--- config.mk ---
export PLATFORM = asap7
export DESIGN_NAME = timer_apb_regs
export DESIGN_NICKNAME = d
export VERILOG_FILES = /design/src/rtl/timer_pkg.sv /design/src/rtl/timer_apb_fsm.sv /design/src/rtl/timer_apb_regs.sv
export SDC_FILE = /design/constraint.sdc
export NUM_CORES = 1
export LEC_CHECK = 0
export BUFFER_PORTS_ARGS = -buffer_cell BUFx2_ASAP7_75t_R
export CAP_MARGIN = 20
export CORE_MARGIN = 1.2
export CORE_UTILIZATION = 45
export CORNER = BC
export DETAILED_ROUTE_END_ITERATION = 8
export GPL_TIMING_DRIVEN = 0
export PLACE_DENSITY_LB_ADDON = 0.3
export SYNTH_ARGS = -nofsm -noshare
export SYNTH_HDL_FRONTEND = slang
export SYNTH_SLANG_ARGS = --single-unit
--- constraint.sdc ---
# times in ps, capacitances in fF
create_clock -name cpu_clk -period 199 [get_ports cpu_clk]
set_input_delay 9.95 -clock cpu_clk [delete_from_list [all_inputs] [get_ports cpu_clk]]
set_output_delay 9.95 -clock cpu_clk [all_outputs]
set_load 2 [all_outputs]
--- src/rtl/timer_pkg.sv ---
// Shared definitions for the timer APB register slice: register addresses,
// register bit positions, handshake FSM state encoding and the
// address-error decode used by both the read and the write path.
package timer_pkg;

    // Register addresses
    localparam logic [7:0] ADDR_TDR  = 8'h00;
    localparam logic [7:0] ADDR_TCR  = 8'h01;
    localparam logic [7:0] ADDR_TSR  = 8'h02;
    localparam logic [7:0] ADDR_TIE  = 8'h03;
    localparam logic [7:0] ADDR_TCNT = 8'h04;

    // TCR bit positions
    localparam int TCR_EN     = 0;
    localparam int TCR_UP_DN  = 1;
    localparam int TCR_CKS_LO = 2;
    localparam int TCR_CKS_HI = 3;
    localparam int TCR_LOAD   = 7;

    // TSR / TIE bit positions (TIE enables line up with TSR flags)
    localparam int TSR_OVF    = 0;
    localparam int TSR_UDF    = 1;
    localparam int TIE_OVF_IE = 0;
    localparam int TIE_UDF_IE = 1;

    // APB handshake states
    typedef enum logic [1:0] {
        ST_IDLE  = 2'd0,
        ST_SETUP = 2'd1,
        ST_WAIT  = 2'd2,
        ST_READY = 2'd3
    } apb_state_t;

    // Unmapped address, or a write to the read-only counter snapshot
    function automatic logic addr_error(input logic [7:0] addr, input logic write);
        return (addr > ADDR_TCNT) || (write && (addr == ADDR_TCNT));
    endfunction

endpackage

--- src/rtl/timer_apb_fsm.sv ---
// APB handshake FSM for the timer register slice.
// Optional macro TIMER_APB_WAIT_EN: when defined, one wait state is inserted
// so pready is high in the second access cycle; when undefined, WAIT is
// skipped and pready is high in the first access cycle.
// SETUP is the bus setup cycle itself, recognised combinationally from IDLE
// with psel & !penable, so the registered state already holds WAIT/READY
// during the first access cycle.
module timer_apb_fsm
    import timer_pkg::*;
(
    input  logic cpu_clk,
    input  logic cpu_rstn,
    input  logic psel,
    input  logic penable,
    output logic pready,
    output logic commit,
    output logic rd_load
);

    apb_state_t r_state;
    apb_state_t w_cur;
    apb_state_t w_next;
    logic       r_pready;

    // Current phase (including the setup cycle) and next-state decode
    always_comb begin
        // NOTE: every signal written here gets a default first so no latch is inferred.
        w_cur = r_state;
        if ((r_state == ST_IDLE) && psel && !penable) begin
            w_cur = ST_SETUP;
        end

        w_next = ST_IDLE;
        case (w_cur)
            ST_IDLE:  w_next = ST_IDLE;
`ifdef TIMER_APB_WAIT_EN
            ST_SETUP: w_next = ST_WAIT;
`else
            ST_SETUP: w_next = ST_READY;
`endif
            ST_WAIT:  w_next = ST_READY;
            ST_READY: w_next = ST_IDLE;
            default:  w_next = ST_IDLE;
        endcase

        // Dropping psel abandons the transfer from any state
        if (!psel) begin
            w_next = ST_IDLE;
        end
    end

    // State register with registered pready
    always_ff @(posedge cpu_clk or negedge cpu_rstn) begin
        if (!cpu_rstn) begin
            r_state  <= ST_IDLE;
            r_pready <= 1'b0;
        end else begin
            // NOTE: flops use non-blocking assignments so every flop samples pre-edge values.
            r_state  <= w_next;
            r_pready <= (w_next == ST_READY);
        end
    end

    assign pready  = r_pready;
    // Writes commit on the edge that ends the READY cycle
    assign commit  = r_pready;
    // Read data is captured on the edge that enters READY
    assign rd_load = (w_next == ST_READY);

endmodule

--- src/rtl/timer_apb_regs.sv ---
// APB register file for a simple 8-bit timer: TDR reload, TCR control with
// a self-clearing load strobe, W1C status flags with set-priority, interrupt
// enables and a read-only counter snapshot.
// Optional macro TIMER_APB_WAIT_EN (in timer_apb_fsm) adds one APB wait state.
module timer_apb_regs
    import timer_pkg::*;
(
    input  logic       cpu_clk,
    input  logic       cpu_rstn,
    input  logic       psel,
    input  logic       penable,
    input  logic       pwrite,
    input  logic [7:0] paddr,
    input  logic [7:0] pwdata,
    output logic [7:0] prdata,
    output logic       pready,
    output logic       pslverr,
    input  logic [7:0] cnt_in,
    input  logic       ovf_set,
    input  logic       udf_set,
    output logic [7:0] tdr,
    output logic       en,
    output logic       up_dn,
    output logic [1:0] cks,
    output logic       load_pulse,
    output logic       irq
);

    logic       w_commit;
    logic       w_rd_load;
    logic       w_err;
    logic       w_wr;
    logic [7:0] w_rdata;
    logic [1:0] w_tsr_set;
    logic [1:0] w_tsr_clr;

    logic [7:0] r_tdr;
    logic [3:0] r_tcr;
    logic [1:0] r_tsr;
    logic [1:0] r_tie;
    logic       r_load;
    logic [7:0] r_prdata;
    logic       r_pslverr;

    timer_apb_fsm u_fsm (
        .cpu_clk  (cpu_clk),
        .cpu_rstn (cpu_rstn),
        .psel     (psel),
        .penable  (penable),
        .pready   (pready),
        .commit   (w_commit),
        .rd_load  (w_rd_load)
    );

    assign w_err = addr_error(paddr, pwrite);
    assign w_wr  = w_commit && pwrite && !w_err;

    // Read mux; unused bits read as zero
    always_comb begin
        w_rdata = 8'h00;
        case (paddr)
            ADDR_TDR:  w_rdata = r_tdr;
            ADDR_TCR:  w_rdata = {4'b0000, r_tcr};
            ADDR_TSR:  w_rdata = {6'b000000, r_tsr};
            ADDR_TIE:  w_rdata = {6'b000000, r_tie};
            ADDR_TCNT: w_rdata = cnt_in;
            default:   w_rdata = 8'h00;
        endcase
    end

    // Status flag set/clear terms; a coincident set overrides the W1C clear
    assign w_tsr_set[TSR_OVF] = ovf_set;
    assign w_tsr_set[TSR_UDF] = udf_set;
    assign w_tsr_clr = (w_wr && (paddr == ADDR_TSR)) ? pwdata[1:0] : 2'b00;

    // Control/status registers and the load strobe
    always_ff @(posedge cpu_clk or negedge cpu_rstn) begin
        if (!cpu_rstn) begin
            r_tdr  <= 8'h00;
            r_tcr  <= 4'h0;
            r_tsr  <= 2'b00;
            r_tie  <= 2'b00;
            r_load <= 1'b0;
        end else begin
            r_tsr  <= (r_tsr & ~w_tsr_clr) | w_tsr_set;
            r_load <= w_wr && (paddr == ADDR_TCR) && pwdata[TCR_LOAD];
            if (w_wr) begin
                case (paddr)
                    ADDR_TDR: r_tdr <= pwdata;
                    ADDR_TCR: r_tcr <= pwdata[TCR_CKS_HI:TCR_EN];
                    ADDR_TIE: r_tie <= pwdata[TIE_UDF_IE:TIE_OVF_IE];
                    default:  ;
                endcase
            end
        end
    end

    // Read data and error response, captured on entry to READY
    always_ff @(posedge cpu_clk or negedge cpu_rstn) begin
        if (!cpu_rstn) begin
            r_prdata  <= 8'h00;
            r_pslverr <= 1'b0;
        end else begin
            r_pslverr <= w_rd_load && w_err;
            if (w_rd_load) begin
                r_prdata <= w_err ? 8'h00 : w_rdata;
            end
        end
    end

    assign prdata     = r_prdata;
    assign pslverr    = r_pslverr;
    assign tdr        = r_tdr;
    assign en         = r_tcr[TCR_EN];
    assign up_dn      = r_tcr[TCR_UP_DN];
    assign cks        = r_tcr[TCR_CKS_HI:TCR_CKS_LO];
    assign load_pulse = r_load;
    assign irq        = |(r_tsr & r_tie);

endmodule

==> metrics, run 1 <==
RR Startpoint u_fsm.r_state[0]$_DFF_PN0_; biggest fanout along the worst timing path 4; Placement Rows 25; Max VDD drop 2.57 mV; Finished Cell Area 31.8 sq um; Leak Pwr 18.0 nW; Net Sw Power 100 uW; wire length per cell 1.48 microns; combinational share of power 0.234; drt total wl 487 microns; Fin Clk Skew 3.04 ps; most frequent cells in the layout 100 x BUFx2, 33 x INVx1, 27 x DFFASRHQNx1, 27 x TIEHIx1, 19 x OA21x2; Die W 9.46 microns; Worst path slowest cell DFFASRHQNx1; clock share of power 0.274; synth unique cells 24; Post-DRT Antenna Nets 0; CTS tree built; Max clock buf depth 2; CP endpoint kind register; fin crit share 0.949; P_int 216 uW; R2R Path End prdata[6]$_DFFE_PN0P_; Hold Path Cell Cnt 4; Detailed Route Iter0 Violations 48; # diodes 0; H-tree levels 1; area occupied by multi-input gates 10.0 sq um; area leader, netlist DFFASRHQNx1; Syn Inst Count 160; CTS buffer count 3; synth-to-layout area growth 41.4%; sequential share of the synthesized area 0.456; Max Fclk 5.29 GHz; setup TNS 0 ps; commonest non-fill, non-tap cell in the layout BUFx2; Core ar. 47.4 sq um; dpl cell area 28.9 sq um; Critical Path Start Type register; Die Y 9.46 microns; via count 1,840; port bufs 53; Rel. slew slack 0.724; grt total ovfl 0; layout cell share with drive strength beyond 1 0.489; Pre-antenna DRT Iters 3; vias in the first global route 1,817; hold crit path type in2reg; # fillers 292; CP cell instances INVx1, OR5x2, OR4x2, OAI22x1, BUFx2; Mapped Area 22.5 sq um; Root Buffer BUFx2; power density over the cells 9960 mW/mm^2; Worst EP required 225 ps; Post-CTS Setup Inserts 0; largest cells by area after synthesis DFFASRHQNx1 46%, OA21x2 8.6%, NAND2x1 6.6%, INVx1 6.4%, OAI22x1 5.8%; Critical Path AT 214 ps; flops & latches, synth 27; routed vias/inst 5.61; die area 89.5 sq um; Switching Fraction 0.318; crit-path max cell delay 54 ps; Hold Crit Endpoint load_pulse$_DFF_PN0_; worst skew pair latency 37 ps; Setup violations, final 0; Initial Util 0.474; DRC violations left 0; Top Ports 55; Final GP Congestion 0.548; post-route minimum period 189 ps; status finished, final reports clean; pin slew with the least headroom to its limit 88.2 ps; pin count of the biggest net entering global routing 28; CTS Sinks 27; Synth top area share 0.456; clock-pin slew on the worst setup and hold paths 32 ps; Hold Crit Start pwdata[7]; Final nets 310; Global Route Usage Sum 0.0686; max-slew violations 0; max-cap violations 0; r2r setup slk 10 ps; first-pass GRT wire length 789 microns; RSZ-0062 raised after global routing false; Syn. warnings 1; final hold vios 0; post_cts resized 0; Seq. cell area 10.2 sq um; kind of critical path reg2reg; Post-DP HPWL 376 microns; FF-to-FF path depth 5; part of the power in registers 0.491; average size of a mapped cell 0.140 sq um
-- logic make-up (layout without fill, tap and decap cells) --
group	after synthesis	count (layout)	synth area share
AO/OA/AOI/OAI	43	43	0.232
flip-flops	27	27	0.456
buffers and inverters	42	134	0.0968
other	1	27	0.00195
AND/OR/NAND/NOR	47	47	0.213
-- timing repair --
| action | 4_1_cts | 5_1_grt |
|---|---|---|
| hold buffers | 35 | 0 |
| endpoints found under the hold margin | 52 | 0 |
| endpoints found under the setup margin | 0 | 0 |
-- flip-flops by register name, indices dropped and copies added, names as in the netlist --
name / count
r_tcr: 4
tdr: 8
pslverr: 1
u_fsm.r_state: 1
r_tie: 2
prdata: 8
load_pulse: 1
r_tsr: 2
-- area by class of cell --
cell class / count / area share
Buffer: 9 / 0.0230
Clock buffer: 4 / 0.00918
Inverter: 33 / 0.0455
Multi-Input combinational cell: 90 / 0.315
Sequential cell: 27 / 0.322
Tap cell: 50 / 0.0459
Tie cell: 27 / 0.0372
Timing Repair Buffer: 88 / 0.202
-- stage by stage --
step	power, mW	cells	worst slack, ps	hold slack [ps]	utilization
global route	0.327	328	5.87	1.51	0.670
global placement	0.221	289	6.77	23.1	0.610
CTS	0.318	328	10.7	2.53	0.670
floorplan	0.195	186	26.2	-6.95	-
detailed placement	0.221	289	6.32	23.3	0.610
finish	0.316	328	10.1	3.03	0.670
-- worst max path at each step --
stage | from | endpoint | slack (ps) | cells past startpoint
after floorplan | paddr[7] | prdata[6]$_DFFE_PN0P_ | 26 | 5
after global placement | paddr[7] | prdata[6]$_DFFE_PN0P_ | 7 | 6
after detailed placement | paddr[7] | prdata[6]$_DFFE_PN0P_ | 6 | 6
after CTS | u_fsm.r_state[0]$_DFF_PN0_ | prdata[6]$_DFFE_PN0P_ | 11 | 5
after global routing | u_fsm.r_state[0]$_DFF_PN0_ | prdata[6]$_DFFE_PN0P_ | 6 | 5
final | u_fsm.r_state[0]$_DFF_PN0_ | prdata[6]$_DFFE_PN0P_ | 10 | 5
-- power by group through the flow --
| stage | Combinational (mW) | Clock [mW] | Sequential, mW |
|---|---|---|---|
| final | 0.0741 | 0.0868 | 0.155 |
| after global routing | 0.0779 | 0.0936 | 0.156 |
| after CTS | 0.0738 | 0.0884 | 0.155 |
| after detailed placement | 0.0609 | 0 | 0.160 |
| after global placement | 0.0607 | 0 | 0.160 |
| after floorplan | 0.0350 | 0 | 0.160 |
-- routing by layer --
layer	track usage	routed length, microns
M7	0	0
M2	0.150	186
M3	0.133	225
M5	0.0316	30
M6	0	0
M4	0.0211	44
-- cells in the mapped netlist (all sizes together) --
| master | count |
|---|---|
| OAI22 | 9 |
| OR3 | 8 |
| OR4 | 6 |
| AND2 | 2 |
| AOI21 | 4 |
| OR5 | 5 |
| OA31 | 1 |
| OAI21 | 2 |
| OA211 | 2 |
| AO211 | 2 |
| NAND2 | 17 |
| INV | 33 |
| NOR3 | 4 |
| OA21 | 19 |
| BUF | 9 |
| AO21 | 4 |
| TIEHI | 1 |
| DFFASRHQN | 27 |
| AND3 | 2 |
| OR2 | 3 |
-- worst max-delay path: cells and delay by family (launching register included) --
kind | cells | cell delay, ps
flops | 1 | 54
buf+inv | 2 | 31
compound gates | 1 | 14
simple gates | 2 | 78
(Power assumes the default switching activity.)
==> run 2, diff against run 1 <==
--- a/config.mk
+++ b/config.mk
@@ -7,8 +7,9 @@
 export LEC_CHECK = 0
 export BUFFER_PORTS_ARGS = -buffer_cell BUFx2_ASAP7_75t_R
 export CAP_MARGIN = 20
+export CORE_ASPECT_RATIO = 1.25
 export CORE_MARGIN = 1.2
-export CORE_UTILIZATION = 45
+export CORE_UTILIZATION = 52
 export CORNER = BC
 export DETAILED_ROUTE_END_ITERATION = 8
 export GPL_TIMING_DRIVEN = 0
==> run 2 against run 1 <==
Die area is 9.9% lower. First-iteration DRC count is 31% lower. Setup slack worse by 1.6 ps. Combinational power is 1% lower. Sequential power hardly changed. Count of clock-buffer cells in the layout stayed put. Flip-flop and latch count stayed put. Critical endpoint unchanged.
==> metrics, run 2 (same netlist as run 1, synthesis figures left out) <==
combinational share of power 0.232; hold crit path type in2reg; RSZ-0062 raised after global routing false; P_int 215 uW; Max clock buf depth 2; biggest fanout along the worst timing path 4; clock-pin slew on the worst setup and hold paths 33 ps; RR Startpoint u_fsm.r_state[0]$_DFF_PN0_; Critical Path AT 216 ps; Initial Util 0.548; fin crit share 0.957; drt total wl 477 microns; most frequent cells in the layout 98 x BUFx2, 33 x INVx1, 27 x DFFASRHQNx1, 27 x TIEHIx1, 19 x OA21x2; final hold vios 0; dpl cell area 29.0 sq um; commonest non-fill, non-tap cell in the layout BUFx2; port bufs 53; H-tree levels 1; Die W 8.28 microns; Post-CTS Setup Inserts 0; Pre-antenna DRT Iters 2; Net Sw Power 99.7 uW; Finished Cell Area 31.7 sq um; part of the power in registers 0.493; synth-to-layout area growth 41.0%; vias in the first global route 1,870; Crit. Startpoint u_fsm.r_state[0]$_DFF_PN0_; Critical Path Start Type register; worst skew pair latency 37 ps; Final nets 308; Leak Pwr 17.9 nW; CP endpoint kind register; grt total ovfl 0; setup TNS 0 ps; Top Ports 55; max-slew violations 0; CTS buffer count 3; CTS Sinks 27; die area 80.7 sq um; Detailed Route Iter0 Violations 33; post-route minimum period 191 ps; Worst EP required 225 ps; Fin Clk Skew 3.75 ps; kind of critical path reg2reg; routed vias/inst 5.63; status finished, final reports clean; Switching Fraction 0.317; Final GP Congestion 0.473; Core ar. 40.9 sq um; first-pass GRT wire length 805 microns; layout cell share with drive strength beyond 1 0.486; clock share of power 0.275; Cell Count, Final, Fillers Out 328; via count 1,847; Root Buffer BUFx2; wire length per cell 1.45 microns; # diodes 0; DRC violations left 0; Max VDD drop 5.76 mV; Placement Rows 26; Setup violations, final 0; Hold Crit Start paddr[0]; max-cap violations 0; pin slew with the least headroom to its limit 87.3 ps; Post-DP HPWL 368 microns; Rel. slew slack 0.727; placed cell count 291; pin count of the biggest net entering global routing 28; Core Util, Final 0.774; power density over the cells 9940 mW/mm^2; CTS tree built; Max Fclk 5.25 GHz; Global Route Usage Sum 0.0749; Die Y 9.75 microns; Post-DRT Antenna Nets 0
==> run 2: changes by cell type in the layout (fill, tap and decap cells not counted), sizes merged <==
cell	before	now
BUF	101	99
==> run 2: path summary, 6_finish.rpt <==
kind	endpoint	cells after the start	slack [ps]
worst max register to register	prdata[6]$_DFFE_PN0P_	5	8
worst min-delay path	prdata[3]$_DFFE_PN0P_	3	0.9
max in group asynchronous	tdr[1]$_DFFE_PN0P_	3	174
worst max-delay path	prdata[6]$_DFFE_PN0P_	5	8
worst min register to register	prdata[0]$_DFFE_PN0P_	1	39
min in group asynchronous	prdata[6]$_DFFE_PN0P_	3	3
==> run 2: stage by stage <==
step / setup slack [ps] / hold slack, ps / power, mW
5_1_grt: 2.93 / 0.391 / 0.324
2_1_floorplan: 26.2 / -6.95 / 0.195
3_3_place_gp: 7.05 / 23.0 / 0.221
4_1_cts: 9.71 / 0.208 / 0.315
3_5_place_dp: 7.06 / 23.2 / 0.221
6_report: 8.48 / 0.850 / 0.315
==> run 2: per-layer routing <==
| layer | track usage | routed length, microns | up-vias |
|---|---|---|---|
| M1 | - | - | 739 |
| M2 | 0.156 | 166 | 965 |
| M7 | 0 | 0 | - |
| M3 | 0.153 | 234 | 115 |
| M4 | 0.0222 | 49 | 28 |
| M5 | 0.0319 | 27 | 0 |
| M6 | 0 | 0 | 0 |
==> run 2: critical path: stages (launching register included) <==
cell and delay, ps:
DFFASRHQNx1 54, INVx1 15, OR5x2 38, OR4x2 41
OAI22x1 14, BUFx2 16
==> run 2: area by class of cell <==
cell class	instances	area, sq um
flip-flops and latches	27	10.2
multi-input cells	90	10.0
fillers	232	9.27
repair buffers	86	6.27
well taps	52	1.52
inverters	33	1.44
tie cells	27	1.18
plain buffers	9	0.729
clock buffers	4	0.292
==> run 2: what timing repair did <==
action                                  4_1_cts  5_1_grt
hold endpoints to repair                     50        1
resized for setup                             0        0
hold buffers                                 32        1
endpoints found under the setup margin        0        0
==> run 2: power by group through the flow <==
stage                     Clock (mW)  Sequential, mW  Combinational (mW)
after floorplan                    0           0.160              0.0350
after global placement             0           0.160              0.0604
after detailed placement           0           0.160              0.0607
after CTS                     0.0869           0.155              0.0723
after global routing          0.0917           0.156              0.0769
final                         0.0866           0.155              0.0730
==> run 3, diff against run 2 <==
--- a/config.mk
+++ b/config.mk
@@ -9,11 +9,14 @@
 export CAP_MARGIN = 20
 export CORE_ASPECT_RATIO = 1.25
 export CORE_MARGIN = 1.2
-export CORE_UTILIZATION = 52
+export CORE_UTILIZATION = 51
 export CORNER = BC
+export CTS_CLUSTER_SIZE = 20
 export DETAILED_ROUTE_END_ITERATION = 8
 export GPL_TIMING_DRIVEN = 0
 export PLACE_DENSITY_LB_ADDON = 0.3
 export SYNTH_ARGS = -nofsm -noshare
 export SYNTH_HDL_FRONTEND = slang
+export SYNTH_HIERARCHICAL = 1
+export SYNTH_MINIMUM_KEEP_SIZE = 0
 export SYNTH_SLANG_ARGS = --single-unit
==> run 3 against run 2 <==
Critical path depth increased by 3. Global-route usage is 0.052 points lower. Largest cell class unchanged. Sequential share of layout area grew 1.4 points. Critical path type unchanged. Largest power group unchanged.
==> metrics, run 3 <==
simple-gate share of the synthesized area 0.216; Post-DP HPWL 344 microns; die area 78.7 sq um; RSZ-0062 raised after global routing false; # diodes 0; Initial Util 0.529; Buf/Inv on CP 3; kind of critical path reg2reg; GR Util M2 0.136; Pre-antenna DRT Iters 2; Adder-Cell Fraction of Synth Area 0; synth-to-layout area growth 42.5%; sequential share of the synthesized area 0.481; ys flop type DFFASRHQNx1; Final nets 300; Synth async-reset ratio 1.00; CP endpoint kind register; Die Y 9.62 microns; clock-pin slew on the worst setup and hold paths 32 ps; most frequent cell after synthesis INVx1; Max clock buf depth 2; max-cap violations 0; CTS Sinks 27; FF-to-FF path depth 8; biggest fanout along the worst timing path 10; Critical Path Start Type register; Worst EP required 225 ps; Syn Inst Count 156; Leak Pwr 17.8 nW; combinational share of power 0.225; dpl ws 5.62 ps; R2R Path End tdr[2]$_DFFE_PN0P_; part of the power in registers 0.484; Compound-Gate Fraction of Synth Area 0.203; layout cell share with drive strength beyond 1 0.489; status finished, final reports clean; Root Buffer BUFx2; Core ar. 40.2 sq um; Mapped Area 21.3 sq um; post-route minimum period 190 ps; P_int 206 uW; average size of a mapped cell 0.136 sq um; Fin Clk Skew 3.63 ps; H-tree levels 1; fin crit share 0.955; synth unique cells 26; Final GP Congestion 0.483; setup TNS 0 ps; Worst path slowest cell DFFASRHQNx1; pin count of the biggest net entering global routing 28; Placement Rows 26; flops & latches, synth 27; Critical path destination tdr[2]$_DFFE_PN0P_; Rel. slew slack 0.731; CTS tree built; RR Startpoint u_fsm/r_state[0]$_DFF_PN0_; grt total ovfl 0; Crit path max-delay family simple AND/OR/NAND/NOR gates; GR peak layer M3; Synth top area share 0.481; hold crit path type in2reg; Max Fclk 5.26 GHz; Synth top cells by count 29 x INVx1, 27 x DFFASRHQNx1, 16 x NAND2x1; Core Util, Final 0.754; port bufs 51; DRC violations left 0; CP Depth 8; CP cell instances INVx1, NAND2x1, OR3x2, OR3x1, BUFx6f, BUFx6f, NAND2x1, OA21x2; area leader, netlist DFFASRHQNx1; Global Route Usage Sum 0.0744; worst skew pair latency 38 ps; crit-path max cell delay 47 ps; Syn. warnings 33; final hold vios 0; Post-DRT Antenna Nets 0; total power 300 uW; Net Sw Power 94.1 uW; pin slew with the least headroom to its limit 86.2 ps; first-pass GRT wire length 742 microns; CTS buffer count 3; slack of the critical path 9.01 ps; largest family of logic cells by synthesized area simple AND/OR/NAND/NOR gates; max-slew violations 0; largest cells by area after synthesis DFFASRHQNx1 48%, NAND2x1 6.6%, INVx1 6.0%, AO21x1 5.8%, OA21x2 4.8%; Top Ports 55; vias in the first global route 1,751; M4 Usage GRT 0.0278; r2r setup slk 9 ps; Max VDD drop 5.81 mV; drt total wl 452 microns; most frequent cells in the layout 88 x BUFx2, 29 x INVx1, 27 x DFFASRHQNx1, 27 x TIEHIx1, 16 x NAND2x1; power density over the cells 9910 mW/mm^2; post_cts resized 0; Switching Fraction 0.313; commonest non-fill, non-tap cell in the layout BUFx2; clock share of power 0.291; wire length per cell 1.41 microns; Detailed Route Iter0 Violations 34; M3 usage 0.164; Setup violations, final 0; Critical Path AT 216 ps; XOR/XNOR Fraction of Synth Area 0; routed vias/inst 5.42; Die W 8.18 microns; Crit. Startpoint u_fsm/r_state[0]$_DFF_PN0_; via count 1,733
==> run 3: repair_timing <==
item / CTS / global route
hold endpoints to repair: 47 / 2
endpoints found under the setup margin: 0 / 1
hold buffers: 29 / 1
setup buffers: 0 / 2
==> run 3: power by group through the flow <==
stage / Combinational, mW / Clock, mW / Sequential (mW)
2_1_floorplan: 0.0335 / 0 / 0.150
3_3_place_gp: 0.0548 / 0 / 0.150
3_5_place_dp: 0.0552 / 0 / 0.150
4_1_cts: 0.0668 / 0.0873 / 0.145
5_1_grt: 0.0712 / 0.0930 / 0.146
6_report: 0.0677 / 0.0873 / 0.145
==> run 3: worst min-delay path by stage <==
| stage | endpoint | start | depth (start not counted) |
|---|---|---|---|
| after floorplan | load_pulse$_DFF_PN0_ | cpu_rstn | 0 |
| after global placement | prdata[5]$_DFFE_PN0P_ | cpu_rstn | 1 |
| after detailed placement | prdata[5]$_DFFE_PN0P_ | cpu_rstn | 1 |
| after CTS | tdr[0]$_DFFE_PN0P_ | pwdata[0] | 3 |
| after global routing | u_fsm/r_state[0]$_DFF_PN0_ | penable | 4 |
| final | pslverr$_DFF_PN0_ | paddr[2] | 4 |
==> run 3: cell type report <==
type | count | area (sq um)
plain buffers | 7 | 0.714
flip-flops and latches | 27 | 10.2
fillers | 212 | 9.87
repair buffers | 83 | 6.14
well taps | 52 | 1.52
clock buffers | 4 | 0.292
tie cells | 27 | 1.18
multi-input cells | 90 | 8.91
inverters | 30 | 1.33
==> run 3: stage by stage <==
stage	instances	hold WS, ps	area, sq um
after floorplan	181	-6.95	22.4
after global placement	284	24.9	27.6
after detailed placement	284	25.7	27.6
after CTS	317	0.263	30.0
after global routing	320	1.50	30.3
final	320	2.14	30.3
==> run 3: cell families (layout without fill, tap and decap cells) <==
logic type	after synthesis	count (layout)
other	2	27
buffers and inverters	37	124
flip-flops	27	27
AO/OA/AOI/OAI	40	40
AND/OR/NAND/NOR	50	50
==> run 3: worst min-delay path, stage by stage <==
cell and delay, ps:
BUFx2 11, BUFx2 17, AOI21x1 10, NOR2x1 7
==> run 3: layer usage <==
metal,vias to the layer above,wire [microns]
M7,-,0
M6,0,0
M5,0,28
M4,26,44
M3,114,227
M2,901,152
M1,692,-
